===== config.mk =====
export PLATFORM = asap7
export DESIGN_NAME = baud_gen_frac
export DESIGN_NICKNAME = d
export VERILOG_FILES = /design/src/rtl/baud_gen_frac.sv
export SDC_FILE = /design/constraint.sdc
export NUM_CORES = 1
export LEC_CHECK = 0
export BUFFER_PORTS_ARGS = -buffer_cell BUFx4_ASAP7_75t_R
export CORE_MARGIN = 1
export CORE_UTILIZATION = 55
export CORNER = BC
export DETAILED_ROUTE_END_ITERATION = 12
export GPL_TIMING_DRIVEN = 0
export PLACE_DENSITY = 0.79
export SLEW_MARGIN = 20
export SYNTH_ARGS = -nofsm -noshare
export SYNTH_HDL_FRONTEND = slang
export SYNTH_SLANG_ARGS = --single-unit

===== constraint.sdc =====
# times in ps, capacitances in fF
create_clock -name clock -period 840 [get_ports clock]
set_input_delay 42 -clock clock [delete_from_list [all_inputs] [get_ports clock]]
set_output_delay 42 -clock clock [all_outputs]
set_load 1 [all_outputs]

===== src/rtl/baud_gen_frac.sv =====
// Fractional baud-rate generator.
// Produces an oversample tick (os_tick) and a bit tick (baud_tick) from a
// divisor of the form div + frac/OS. A phase accumulator spreads the
// fractional part across the OS oversample periods of a bit. Every bit
// therefore lasts exactly OS*div + frac enabled cycles.
module baud_gen_frac #(
  parameter int OS    = 16,
  parameter int DIV_W = 14,
  parameter int DIV0  = 812,
  parameter int FRAC0 = 12,
  parameter int DIV1  = 40,
  parameter int FRAC1 = 12,
  parameter int DIV2  = 20,
  parameter int FRAC2 = 7,
  parameter int DIV3  = 10,
  parameter int FRAC3 = 3
) (
  input  logic                    clock,
  input  logic                    rst,
  input  logic                    en,
  input  logic                    sync,
  input  logic [1:0]              baud_rate,
  input  logic                    custom_en,
  input  logic [DIV_W-1:0]        custom_div,
  input  logic [$clog2(OS)-1:0]   custom_frac,
  output logic                    os_tick,
  output logic                    baud_tick,
  output logic [$clog2(OS)-1:0]   os_phase,
  output logic                    cfg_err
);

  localparam int FRAC_W = $clog2(OS);

  // Divisor of the power-on configuration, clamped like any other load.
  localparam logic [DIV_W-1:0] RST_DIV  = (DIV0 < 2) ? DIV_W'(2) : DIV_W'(DIV0);
  localparam logic [FRAC_W-1:0] RST_FRAC = FRAC_W'(FRAC0);
  localparam logic [FRAC_W-1:0] LAST_PH  = FRAC_W'(OS - 1);

  // Selected source (sampled only on load events)
  logic [DIV_W-1:0]  sel_div;
  logic [FRAC_W-1:0] sel_frac;
  logic              sel_clamp;
  logic [DIV_W-1:0]  sel_eff;

  // State
  logic [DIV_W-1:0]  cnt_reg, cnt_next;
  logic [FRAC_W-1:0] acc_reg, acc_next;
  logic [FRAC_W-1:0] ph_reg, ph_next;
  logic [DIV_W-1:0]  div_reg, div_next;
  logic [FRAC_W-1:0] frac_reg, frac_next;
  logic              load_pending_reg, load_pending_next;
  logic              os_tick_reg, os_tick_next;
  logic              baud_tick_reg, baud_tick_next;
  logic [FRAC_W-1:0] os_phase_reg, os_phase_next;
  logic              cfg_err_reg, cfg_err_next;

  // Decoded events
  logic              term;
  logic              is_baud;
  logic              load;
  logic [FRAC_W:0]   acc_sum;
  logic              carry;

  // Pick the divisor source: custom registers or one of four presets.
  always_comb begin
    sel_div  = DIV_W'(DIV0);
    sel_frac = FRAC_W'(FRAC0);
    if (custom_en) begin
      sel_div  = custom_div;
      sel_frac = custom_frac;
    end else begin
      case (baud_rate)
        2'd0: begin sel_div = DIV_W'(DIV0); sel_frac = FRAC_W'(FRAC0); end
        2'd1: begin sel_div = DIV_W'(DIV1); sel_frac = FRAC_W'(FRAC1); end
        2'd2: begin sel_div = DIV_W'(DIV2); sel_frac = FRAC_W'(FRAC2); end
        default: begin sel_div = DIV_W'(DIV3); sel_frac = FRAC_W'(FRAC3); end
      endcase
    end
  end

  // A divisor below 2 cannot produce distinct ticks; clamp and flag it.
  assign sel_clamp = (sel_div < DIV_W'(2));
  assign sel_eff   = sel_clamp ? DIV_W'(2) : sel_div;

  // Terminal count, bit boundary and fractional carry.
  assign term    = en && !sync && !load_pending_reg && (cnt_reg == '0);
  assign is_baud = term && (ph_reg == LAST_PH);
  assign load    = sync || (en && load_pending_reg) || is_baud;
  assign acc_sum = {1'b0, acc_reg} + {1'b0, frac_reg};
  assign carry   = acc_sum[FRAC_W];

  // Next-state: sync beats terminal count; en low freezes everything.
  always_comb begin
    cnt_next          = cnt_reg;
    acc_next          = acc_reg;
    ph_next           = ph_reg;
    div_next          = div_reg;
    frac_next         = frac_reg;
    load_pending_next = load_pending_reg;
    os_tick_next      = 1'b0;
    baud_tick_next    = 1'b0;
    os_phase_next     = os_phase_reg;
    cfg_err_next      = cfg_err_reg;

    if (load) begin
      div_next     = sel_eff;
      frac_next    = sel_frac;
      cfg_err_next = sel_clamp;
    end

    if (sync) begin
      cnt_next          = sel_eff - DIV_W'(1);
      acc_next          = '0;
      ph_next           = '0;
      os_phase_next     = '0;
      load_pending_next = 1'b0;
    end else if (en) begin
      if (load_pending_reg) begin
        cnt_next          = sel_eff - DIV_W'(1);
        load_pending_next = 1'b0;
      end else if (cnt_reg == '0) begin
        os_tick_next   = 1'b1;
        baud_tick_next = is_baud;
        acc_next       = acc_sum[FRAC_W-1:0];
        ph_next        = ph_reg + FRAC_W'(1);
        // os_phase reports the slot of the tick just emitted, so it reads
        // OS-1 while baud_tick is high.
        os_phase_next  = ph_reg;
        // At a bit boundary the new divisor takes over immediately; the
        // carry is the last fractional cycle owed by the finishing bit.
        if (is_baud) begin
          cnt_next = sel_eff - DIV_W'(1) + DIV_W'(carry);
        end else begin
          cnt_next = div_reg - DIV_W'(1) + DIV_W'(carry);
        end
      end else begin
        cnt_next = cnt_reg - DIV_W'(1);
      end
    end
  end

  // State and output registers with asynchronous reset.
  always_ff @(posedge clock or posedge rst) begin
    if (rst) begin
      cnt_reg          <= '0;
      acc_reg          <= '0;
      ph_reg           <= '0;
      div_reg          <= RST_DIV;
      frac_reg         <= RST_FRAC;
      load_pending_reg <= 1'b1;
      os_tick_reg      <= 1'b0;
      baud_tick_reg    <= 1'b0;
      os_phase_reg     <= '0;
      cfg_err_reg      <= 1'b0;
    end else begin
      cnt_reg          <= cnt_next;
      acc_reg          <= acc_next;
      ph_reg           <= ph_next;
      div_reg          <= div_next;
      frac_reg         <= frac_next;
      load_pending_reg <= load_pending_next;
      os_tick_reg      <= os_tick_next;
      baud_tick_reg    <= baud_tick_next;
      os_phase_reg     <= os_phase_next;
      cfg_err_reg      <= cfg_err_next;
    end
  end

  assign os_tick   = os_tick_reg;
  assign baud_tick = baud_tick_reg;
  assign os_phase  = os_phase_reg;
  assign cfg_err   = cfg_err_reg;

endmodule


After elaboration in Yosys (flattened, before gate mapping)
Index checks and enable logic that the tools add are counted.
{ "word_totals": {"regBits": 48, "output_inout_bits": 7, "wordCells": 69} }
{ "op_classes": {"add_sub_neg": 7, "order_cmp": 1, "n_eq_ne": 4, "muxes": 32, "reduce_logical": 15} }
{ "op_table": {"columns": ["op", "count"], "rows": [
  ["14-bit two-way mux", 7],
  ["4-bit two-way mux", 13],
  ["14-bit by 1-bit subtractor with 14-bit output, second input constant", 3],
  ["10-bit case mux with 3 select lines", 1],
  ["14-bit by 1-bit adder with 14-bit output", 2],
  ["14-bit logical NOT", 1],
  ["14-bit by 2-bit less-than comparator with 1-bit output, second input constant", 1],
  ["1-bit two-way mux", 10],
  ["4-bit case mux with 2 select lines", 1],
  ["4-bit by 4-bit adder with 5-bit output", 1],
  ["1-bit logical AND", 5],
  ["4-bit by 1-bit adder with 4-bit output, second input constant", 1],
  ["4-bit equality test, second input constant", 1],
  ["2-bit nonzero test", 2],
  ["3-bit AND reduction", 1],
  ["2-bit by 1-bit equality test with 1-bit output, second input constant", 1],
  ["2-bit equality test, second input constant", 1],
  ["1-bit logical NOT", 2],
  ["2-bit logical NOT", 1],
  ["1-bit logical OR", 2],
  ["2-bit != test, second input constant", 1],
  ["2-bit OR reduction", 1]
]} }

Logic depth before layout (Yosys ltp)
Gate-level depths: netlist of the first run.
{ "logic_depth": {"word_depth": 12, "ltp_mapped": 11, "mapped_depth_nobuf": 10} }

Least setup slack after synthesis of the first run
OpenSTA, ideal clock, no wires.
{ "synth_path": {"path_type": "flip-flop to flip-flop", "start": "register acc_reg[0]", "end": "register cnt_reg[11]", "arrival_time_ps": 274.4, "t_required_ps": 834.2, "setup_slack_ps": 559.8, "stages_incl_launch_ff": 12, "path_buffers": 1, "synth_period_minus_slack_ps": 280.2, "cell_sequence": "DFFASRHQNx1 > OR2x2 > FAx1 > INVx1 > MAJx2 > OA211x2 > BUFx2 > AND3x1 > AND5x1 > XOR2x2 > AOI221x1 > AO221x1"} }
{ "synth_between": {"elab_chain_cells": 7, "elab_cells_between_ends": 8, "classes_between": "3 x add/sub; 5 x mux"} }
{ "synth_lines": {"columns": ["item", "line_no", "text"], "rows": [
  ["start: declaration", "47", "logic [FRAC_W-1:0] acc_reg, acc_next;"],
  ["start signal: assignment", "157", "acc_reg <= acc_next;"],
  ["4-bit by 4-bit adder with 5-bit output (*)", "89", "assign acc_sum = {1'b0, acc_reg} + {1'b0, frac_reg};"],
  ["14-bit by 1-bit adder with 14-bit output, on equally long branches", "134, 132", null],
  ["14-bit two-way mux (*)", "131", "if (is_baud) begin"],
  ["14-bit two-way mux (*)", "121", "end else if (cnt_reg == '0) begin"],
  ["14-bit two-way mux (*)", "118", "if (load_pending_reg) begin"],
  ["14-bit two-way mux (*)", "117", "end else if (en) begin"],
  ["14-bit two-way mux (*)", "111", "if (sync) begin"],
  ["end signal: assignment", "156", "cnt_reg <= cnt_next;"],
  ["end: declaration", "46", "logic [DIV_W-1:0] cnt_reg, cnt_next;"]
]} }
Mark *: on every way between the ends. The rest lies on a longest branch, timed or not. The select of a mux whose other input is x is not followed.
A chain may end at the register's enable or synchronous reset.

Final worst setup path of the first run
Ends and elaborated chain as after synthesis.

==> reports/results.ini, run 1 <==
[global_route]
grt_first_pass_wirelength_mm=1.99
grt_usage_pct=10.1
grt_pass1_vias=3969
grt_max_degree=28
globalRouteOverflowTotal=0

[finish]
diodes=0
final.fill_count=548
design_area_sq_um=67.5
final_nets=541
drive_gt1_share_pct=35.1
synthToLayoutAreaGrowth_pct=13.6
final_cell_mix=DFFASRHQNx1, TIEHIx1, AO21x1

[clock_network]
cts_max_path_buffers=2
clkTransAtPathRegs_ps=37
hold_buffers=0
cts_max_level=2
post_cts_resized=0
cts_root_buffer=BUFx2
cts_tree=built
postCtsSetupRepairBufs=0
clock_latency_ps=45
cts_buffers=5
clock_sinks=48

[drt]
routed_wl_mm=1.22
dr.max_layer_used=M5
drc=0
route.detailed.wl_per_inst_um=2.07
routed-wl-m3_um=635
dr.pass1.iters=3
wl_m2_um=436
vias_per_cell=7.28
ant_nets=0
via_count=4301
drtIter0Drc=95
wl_m4_um=132

[pwr]
power_density_nw_per_um2=3010
p_leak_uw=0.0375
ir_drop_mv=1.14

[worst_setup_path]
setup.worst_path.start_class=flip-flop
path_buf_inv=2
cp_slowest_cell=DFFASRHQNx1
slowest_delay_ps=55
worst_setup_path_end_kind=flip-flop
cp.depth=11
crit_family=simple AND/OR/NAND/NOR gates
worstPathRequired_ps=882
cp.arrival_ps=341
critPathKind=flip-flop to flip-flop
crit_fanout=9
cp_cell_sequence=OR2x2 -> FAx1 -> INVx1 -> MAJx2 -> OA211x2 -> BUFx2 -> AND3x1 -> AND5x1 -> XOR2x2 -> AOI221x1 -> AO221x1
reg2reg_depth=11

[timing]
tns_ps=0
fmaxAchievable_mhz=3340
finalSetupViolations=0
finalCritPeriodShare_pct=35.6
finClkSkew_ps=6.12
drv_slew=0
tightest_slew_ps=82.3
rsz0062_at_grt=false
hold_ws_ps=13.3
slew_headroom_pct=74.3
min_period_ps=299
hold_viol_final=0

[status]
status=finished, final reports clean

[min_path]
min_path_type=input port to async pin

[place]
place_hpwl_um=978
finalWeightedCongestion=0.577
portBuffers=28
place_area_sq_um=66.8

[die]
fp-row-count=38
start_util_pct=56.1
die_area_sq_um=153
boundaryPins=32
die_height_um=12.4
core_area_sq_um=106
fp.dieW_um=12.4

[yosys]
synthCells=431
netlist_area_sq_um=59.4
yosysSeqAreaShare_pct=30.6
yosys_warnings=1
ys_ff_latch=48
synthArstFlopShare_pct=100
syn_area_per_cell_sq_um=0.138
synth_cell_types=50
ys.flop_type=DFFASRHQNx1

[flow_run]
cap_violations=0

[power breakdown]
part | leakage, uW | switching (uW) | internal [uW]
combinational | 0.0318 | 36.3 | 42.1
clock | 0.000413 | 31.5 | 10.9
sequential | 0.00525 | 11.5 | 70.8
total | 0.0375 | 79.3 | 124
[through the flow]
stage	setup slack (ps)	utilization, %	power (uW)	instances
floorplan	560	-	149	478
global placement	551	62.8	160	582
detailed placement	548	63.2	162	583
CTS	542	63.8	203	591
global route	534	63.8	209	591
finish	541	63.8	203	591
[area by class of cell]
type	instances	area [sq um]	area share, %
sequential	48	18.2	27.0
clock buffer	5	0.365	0.540
buffer	21	2.03	3.00
inverter	30	1.43	2.12
tap	76	2.22	3.29
clock inverter	3	0.262	0.389
multi-input combinational	331	37.7	55.9
tie	48	2.10	3.11
timing repair buffer	29	3.18	4.71
[worst register-to-register path, stage delays in order (launching register included)]
cell and delay [ps]:
DFFASRHQNx1 55, OR2x2 21, FAx1 21, INVx1 14
MAJx2 21, OA211x2 19, BUFx2 23, AND3x1 28
AND5x1 32, XOR2x2 26, AOI221x1 10, AO221x1 26
[worst paths after layout]
path	start	to	slack, ps
setup / recovery	acc_reg[0]	cnt_reg[11]	541
hold / removal	rst	ph_reg[3]	13
setup reg to reg	acc_reg[0]	cnt_reg[11]	541
hold reg to reg	os_phase[0]	os_phase[0]	39
max in group asynchronous	rst	div_reg[3]	752
min in group clock	custom_div[9]	div_reg[9]	20
[cells by family (layout without fill, tap and decap cells)]
| kind of cell | Yosys count | in the layout | synth area share, % |
|---|---|---|---|
| other cells | 1 | 48 | 0.0737 |
| compound gates | 132 | 132 | 25.8 |
| simple gates | 159 | 159 | 26.7 |
| fa+ha+maj | 3 | 3 | 0.909 |
| xor+xnor | 37 | 37 | 10.1 |
| flops | 48 | 48 | 30.6 |
| buf+inv | 51 | 88 | 5.80 |
[per-layer routing]
layer | global-route usage (%) | up-vias
M7 | 0 | -
M6 | 0 | 0
M5 | 1.71 | 0
M4 | 2.24 | 20
M3 | 21.3 | 264
M2 | 23.8 | 2387
M1 | - | 1630
[synthesized netlist by cell type, drive strengths merged (4+ instances only)]
master / n / share of area [%]
DFFASRHQN: 48 / 31
AO21: 44 / 6.5
NAND2: 37 / 5.5
AND2: 30 / 4.5
AND3: 30 / 4.4
INV: 30 / 2.4
XNOR2: 29 / 7.9
BUF: 21 / 3.4
NOR2: 20 / 2.9
OA21: 20 / 3.4
OAI21: 14 / 2.8
AOI21: 12 / 2.4
OA211: 10 / 2.0
AND4: 9 / 1.6
AND5: 9 / 2.7
OR3: 9 / 1.4
OAI22: 8 / 2.0
XOR2: 8 / 2.2
AO221: 7 / 1.7
OR2: 6 / 0.93
OA31: 4 / 1.5
No activity file was read; power rests on OpenSTA's default activity.
==> run 2, diff against run 1 <==
==> constraint.sdc (replaced) <==
# times in ps, capacitances in fF
create_clock -name clock -period 300 [get_ports clock]
set_input_delay 15 -clock clock [delete_from_list [all_inputs] [get_ports clock]]
set_output_delay 15 -clock clock [all_outputs]
set_load 1 [all_outputs]
==> run 2 against run 1 <==
Against the previous run:
- utilization grew 0.85 points
- sequential share of layout area down 0.36 points
- sequential power grew to 2.8 times the previous value
- die area unchanged
- worst setup slack lost 530 ps
- count of clock-buffer cells in the layout unchanged
- largest cell class unchanged
==> reports/results.ini, run 2 (synthesis results as in run 1) <==
[timing]
finalCritPeriodShare_pct=97.1
drv_slew=0
slew_headroom_pct=74.3
finClkSkew_ps=5.77
finalSetupViolations=0
min_period_ps=291
rsz0062_at_grt=false
fmaxAchievable_mhz=3430
tightest_slew_ps=82.4
hold_viol_final=0
tns_ps=0
hold_ws_ps=2.98

[clock_network]
cts_buffers=5
post_cts_resized=0
clkTransAtPathRegs_ps=37
clock_sinks=48
cts_max_level=2
clock_latency_ps=45
cts_max_path_buffers=2
cts_tree=built
cts_root_buffer=BUFx2

[flow_run]
cap_violations=0

[die]
core_area_sq_um=106
boundaryPins=32
fp.dieW_um=12.4
die_height_um=12.4
fp-row-count=38
die_area_sq_um=153
start_util_pct=56.1

[drt]
vias_per_cell=7.21
wl_m2_um=438
wl_m4_um=133
dr.pass1.iters=4
route.detailed.wl_per_inst_um=2.04
via_count=4345
drtIter0Drc=133
ant_nets=0
routed-wl-m3_um=643
routed_wl_mm=1.23
drc=0

[worst_setup_path]
cp.arrival_ps=334
reg2reg_slack_ps=9
r2r-start=acc_reg[0]
path_buf_inv=2
crit_fanout=9
cp_cell_sequence=OR2x2 -> FAx1 -> INVx1 -> MAJx2 -> OA211x2 -> BUFx2 -> AND3x1 -> AND5x1 -> XOR2x2 -> AOI221x1 -> AO221x1
slowest_delay_ps=53
crit_family=simple AND/OR/NAND/NOR gates
cp_slowest_cell=DFFASRHQNx1
worst_setup_path_end_kind=flip-flop
startpoint=acc_reg[0]
reg2reg_depth=11
r2r-end=cnt_reg[11]
worstPathRequired_ps=342
critPathKind=flip-flop to flip-flop
setup.worst_path.start_class=flip-flop

[status]
status=finished, final reports clean

[finish]
final_nets=553
drive_gt1_share_pct=36.6
synthToLayoutAreaGrowth_pct=15.2
final_cell_mix=DFFASRHQNx1, TIEHIx1, AO21x1
diodes=0

[min_path]
min_path_type=input port to flip-flop
holdPathStages=4
whs_endpoint=cnt_reg[7]
worstHoldStart=sync

[global_route]
grt_max_degree=28
grt_first_pass_wirelength_mm=2.00
grt_pass1_vias=4000
grt_usage_pct=10.1
globalRouteOverflowTotal=0

[place]
place_hpwl_um=978
finalWeightedCongestion=0.577
portBuffers=28

[pwr]
p_leak_uw=0.0382
power_density_nw_per_um2=8360
ir_drop_mv=3.18

run 2: through the flow:
step / setup slack, ps / instance area [sq um] / total power (uW) / util [%] / std cells
global placement: 11.3 / 66.5 / 449 / 62.8 / 582
CTS: 2.13 / 68.0 / 570 / 64.3 / 599
detailed placement: 7.56 / 66.8 / 453 / 63.2 / 583
floorplan: 19.8 / 61.4 / 419 / - / 478
global route: 0.650 / 68.4 / 589 / 64.6 / 603
finish: 8.78 / 68.4 / 572 / 64.6 / 603
run 2: power by group:
part | total (uW) | leakage, uW | internal [uW] | switching, uW
combinational | 222 | 0.0325 | 120 | 102
clock | 119 | 0.000413 | 30.6 | 88.5
sequential | 230 | 0.00525 | 198 | 32.0
run 2: final cells by class:
cell class / instances / area, sq um
well taps: 76 / 2.22
flip-flops and latches: 48 / 18.2
plain buffers: 21 / 2.03
clock buffers: 5 / 0.365
fillers: 543 / 37.5
repair buffers: 41 / 4.08
tie cells: 48 / 2.10
multi-input cells: 331 / 37.7
inverters: 30 / 1.43
clock inverters: 3 / 0.262
run 2: worst reg2reg max path: stages, from the launching register on:
cell and delay [ps]:
DFFASRHQNx1 53, OR2x2 21, FAx1 17, INVx1 12
MAJx2 21, OA211x2 19, BUFx2 23, AND3x1 28
AND5x1 32, XOR2x2 26, AOI221x1 10, AO221x1 26
run 2: what timing repair did:
item	CTS	global route
hold buffers	8	2
hold endpoints to repair	27	2
setup buffers	0	2
setup endpoints to repair	0	5
run 2: metal layers:
metal  global-route usage (%)  share of wire [%]  vias to the layer above
M2                       23.8                 36                     2399
M5                       1.71                1.4                        0
M3                       21.5                 52                      272
M4                       2.29                 11                       20
M6                          0                  0                        0
M7                          0                  0                        -
M1                          -                  -                     1654
run 2: how the worst max path moves through the flow:
stage,slack [ps],cells past startpoint,end
finish,9,11,cnt_reg[11]
global route,0.6,11,cnt_reg[10]
CTS,2,11,cnt_reg[11]
detailed placement,8,11,cnt_reg[11]
global placement,11,11,cnt_reg[11]
floorplan,20,11,cnt_reg[11]
==> run 3, diff against run 2 <==
--- a/config.mk
+++ b/config.mk
@@ -5,6 +5,7 @@
 export SDC_FILE = /design/constraint.sdc
 export NUM_CORES = 1
 export LEC_CHECK = 0
+export ABC_AREA = 1
 export BUFFER_PORTS_ARGS = -buffer_cell BUFx4_ASAP7_75t_R
 export CORE_MARGIN = 1
 export CORE_UTILIZATION = 55
==> run 3 against run 2 <==
Against the previous run:
- the run now ends with setup timing unresolved
- sequential power decreased by 3%
- critical path depth increased by 6
- largest power group is now combinational logic
- highest routed layer unchanged
- die area decreased by 0.53%
- combinational power increased by 21%
==> reports/results.ini, run 3 <==
[finish]
postLayoutCoreUtil_pct=69.1
drive_gt1_share_pct=32.9
seq_area_sq_um=18.2
multi_input_comb_area_sq_um=36.8
final_cell_mix=INVx1, DFFASRHQNx1, TIEHIx1
final_nets=629
synthToLayoutAreaGrowth_pct=23.9
diodes=0
final_cell_count_no_fill=678
layout_commonest_cell=INVx1
final.fill_count=516

[pwr]
internal_power_uw=372
p_comb_share_pct=43.4
power_frac_seq_pct=35.8
p_leak_uw=0.0427
ir_drop_mv=3.70
p_sw_share_pct=40.1
finalPower_uw=620
power_density_nw_per_um2=8490
p_switching_uw=249
clkPwrFrac_pct=20.8

[yosys]
synth_commonest_cells=INVx1, DFFASRHQNx1, AO21x1, NAND2x1, NOR2x1
yosysSeqAreaShare_pct=30.8
synthTopCellsByArea=DFFASRHQNx1, OAI21x1, AO21x1
ys.flop_type=DFFASRHQNx1
netlist_area_sq_um=59.0
synthArstFlopShare_pct=100
yosysMostFrequentCell=INVx1
ys_ff_latch=48
syn_area_per_cell_sq_um=0.127
yosys_warnings=1
synth_cell_types=36
synth_top_area_cell=DFFASRHQNx1
synth_top_area_share_pct=30.8
synthCells=463

[die]
die_height_um=12.4
core_area_sq_um=106
boundaryPins=32
die_area_sq_um=153
fp-row-count=38
start_util_pct=55.7
fp.dieW_um=12.4

[global_route]
grt_max_degree=49
globalRouteOverflowTotal=0
grt_pass1_vias=4070
grt_usage_pct=10.4
grt_first_pass_wirelength_mm=2.02

[drt]
via_count=4521
routed_wl_mm=1.27
dr.pass1.iters=4
vias_per_cell=6.67
drtIter0Drc=80
ant_nets=0
drc=0
route.detailed.wl_per_inst_um=1.87

[worst_setup_path]
worst_setup_path_end_kind=flip-flop
cp_slowest_cell=DFFASRHQNx1
worstPathRequired_ps=330
path_buf_inv=2
crit_family=simple AND/OR/NAND/NOR gates
setup.worst_path.start_class=flip-flop
slowest_delay_ps=48
critPathKind=flip-flop to flip-flop
cp_cell_sequence=INVx1 -> NAND2x1 -> FAx1 -> INVx1 -> AO21x1 -> NAND2x2 -> AOI21x1 -> NAND3x1 -> NOR2x1 -> NAND3x1 -> NOR2x1 -> NAND2x1 -> NOR2x1 -> XOR2x2 -> OAI21x1 -> AOI21x1 -> OAI21x1
cp.arrival_ps=344
crit_fanout=3
crit_top_cell=NOR2x1

[timing]
finalSetupViolations=7
tightest_slew_ps=169
fmaxAchievable_mhz=3180
slew_headroom_pct=47.1
hold_viol_final=0
min_period_ps=314
finalCritPeriodShare_pct=105
finClkSkew_ps=4.99
drv_slew=0
worst_slack_ps=-14.1
rsz0062_at_grt=true

[clock_network]
clock_sinks=48
cts_tree=built
cts_root_buffer=BUFx2
clkTransAtPathRegs_ps=33
cts_max_level=2
cts_max_path_buffers=2
cts_buffers=5
clock_latency_ps=43

[place]
finalWeightedCongestion=0.553
dp.cells=616
portBuffers=30
place_hpwl_um=913
pre_cts_ws_ps=-47.5

[status]
violations=setup timing
status=finished, violations left

[flow_run]
cap_violations=0

[min_path]
min_path_type=input port to flip-flop

==> run 3: worst paths after layout <==
kind / start / to / slack (ps) / cells after the start
min: custom_div[10] / cfg_err / 6 / 4
max in group asynchronous: rst / div_reg[8] / 221 / 2
min reg2reg: cfg_err / cfg_err / 40 / 1
min in group asynchronous: rst / ph_reg[2] / 12 / 2
max reg2reg: frac_reg[0] / cnt_reg[12] / -14 / 17
max: frac_reg[0] / cnt_reg[12] / -14 / 17
==> run 3: through the flow <==
stage          hold WS [ps]  setup TNS, ps  instance area [sq um]
3_3_place_gp           39.4           -953                   66.5
6_report               5.77          -47.6                   73.1
3_5_place_dp           39.6          -1058                   66.5
4_1_cts                5.04          -62.5                   70.7
2_1_floorplan          23.0           -127                   61.2
5_1_grt                3.37           -177                   73.1
==> run 3: kinds of logic after synthesis <==
family                   count (synthesis)  share of synthesized area [%]
AND/OR/NAND/NOR                        155                           27.8
buffers and inverters                   90                           8.01
flip-flops                              48                           30.8
other                                    1                         0.0741
AO/OA/AOI/OAI                          142                           25.7
XOR/XNOR                                25                           6.82
adder cells (fa/ha/maj)                  2                          0.692
==> run 3: repair_timing <==
item | 4_1_cts | 5_1_grt
endpoints found under the setup margin | 38 | 34
resized for setup | 6 | 13
setup buffers | 31 | 17
gates cloned | 0 | 1
hold buffers | 6 | 0
endpoints found under the hold margin | 6 | 0
pin swaps | 26 | 23
==> run 3: layout make-up <==
cell class	instances	area share, %
Multi-Input combinational cell	324	50.4
Sequential cell	48	24.9
Timing Repair Buffer	85	11.3
Inverter	80	4.95
Tap cell	76	3.03
Tie cell	48	2.87
Buffer	10	1.68
Clock buffer	6	0.818
Clock inverter	1	0.120
==> run 3: power by group through the flow <==
| stage | Sequential [uW] | Combinational (uW) | Clock (uW) |
|---|---|---|---|
| after floorplan | 226 | 205 | 0 |
| after global placement | 228 | 232 | 0 |
| after detailed placement | 229 | 234 | 0 |
| after CTS | 222 | 253 | 131 |
| after global routing | 224 | 280 | 137 |
| final | 222 | 269 | 129 |
==> run 3: layer usage <==
metal	part of all wire, %	routed length [um]	track usage [%]
M7	0	0	0
M6	0	0	0
M5	1.7	21	2.13
M4	9.3	118	2.49
M3	53	672	22.2
M2	36	455	23.6
==> run 3: tightest hold or removal path: stages <==
cell and delay, ps:
BUFx4 15, NAND2x1 12, NAND2x1 15, OAI22x1 7
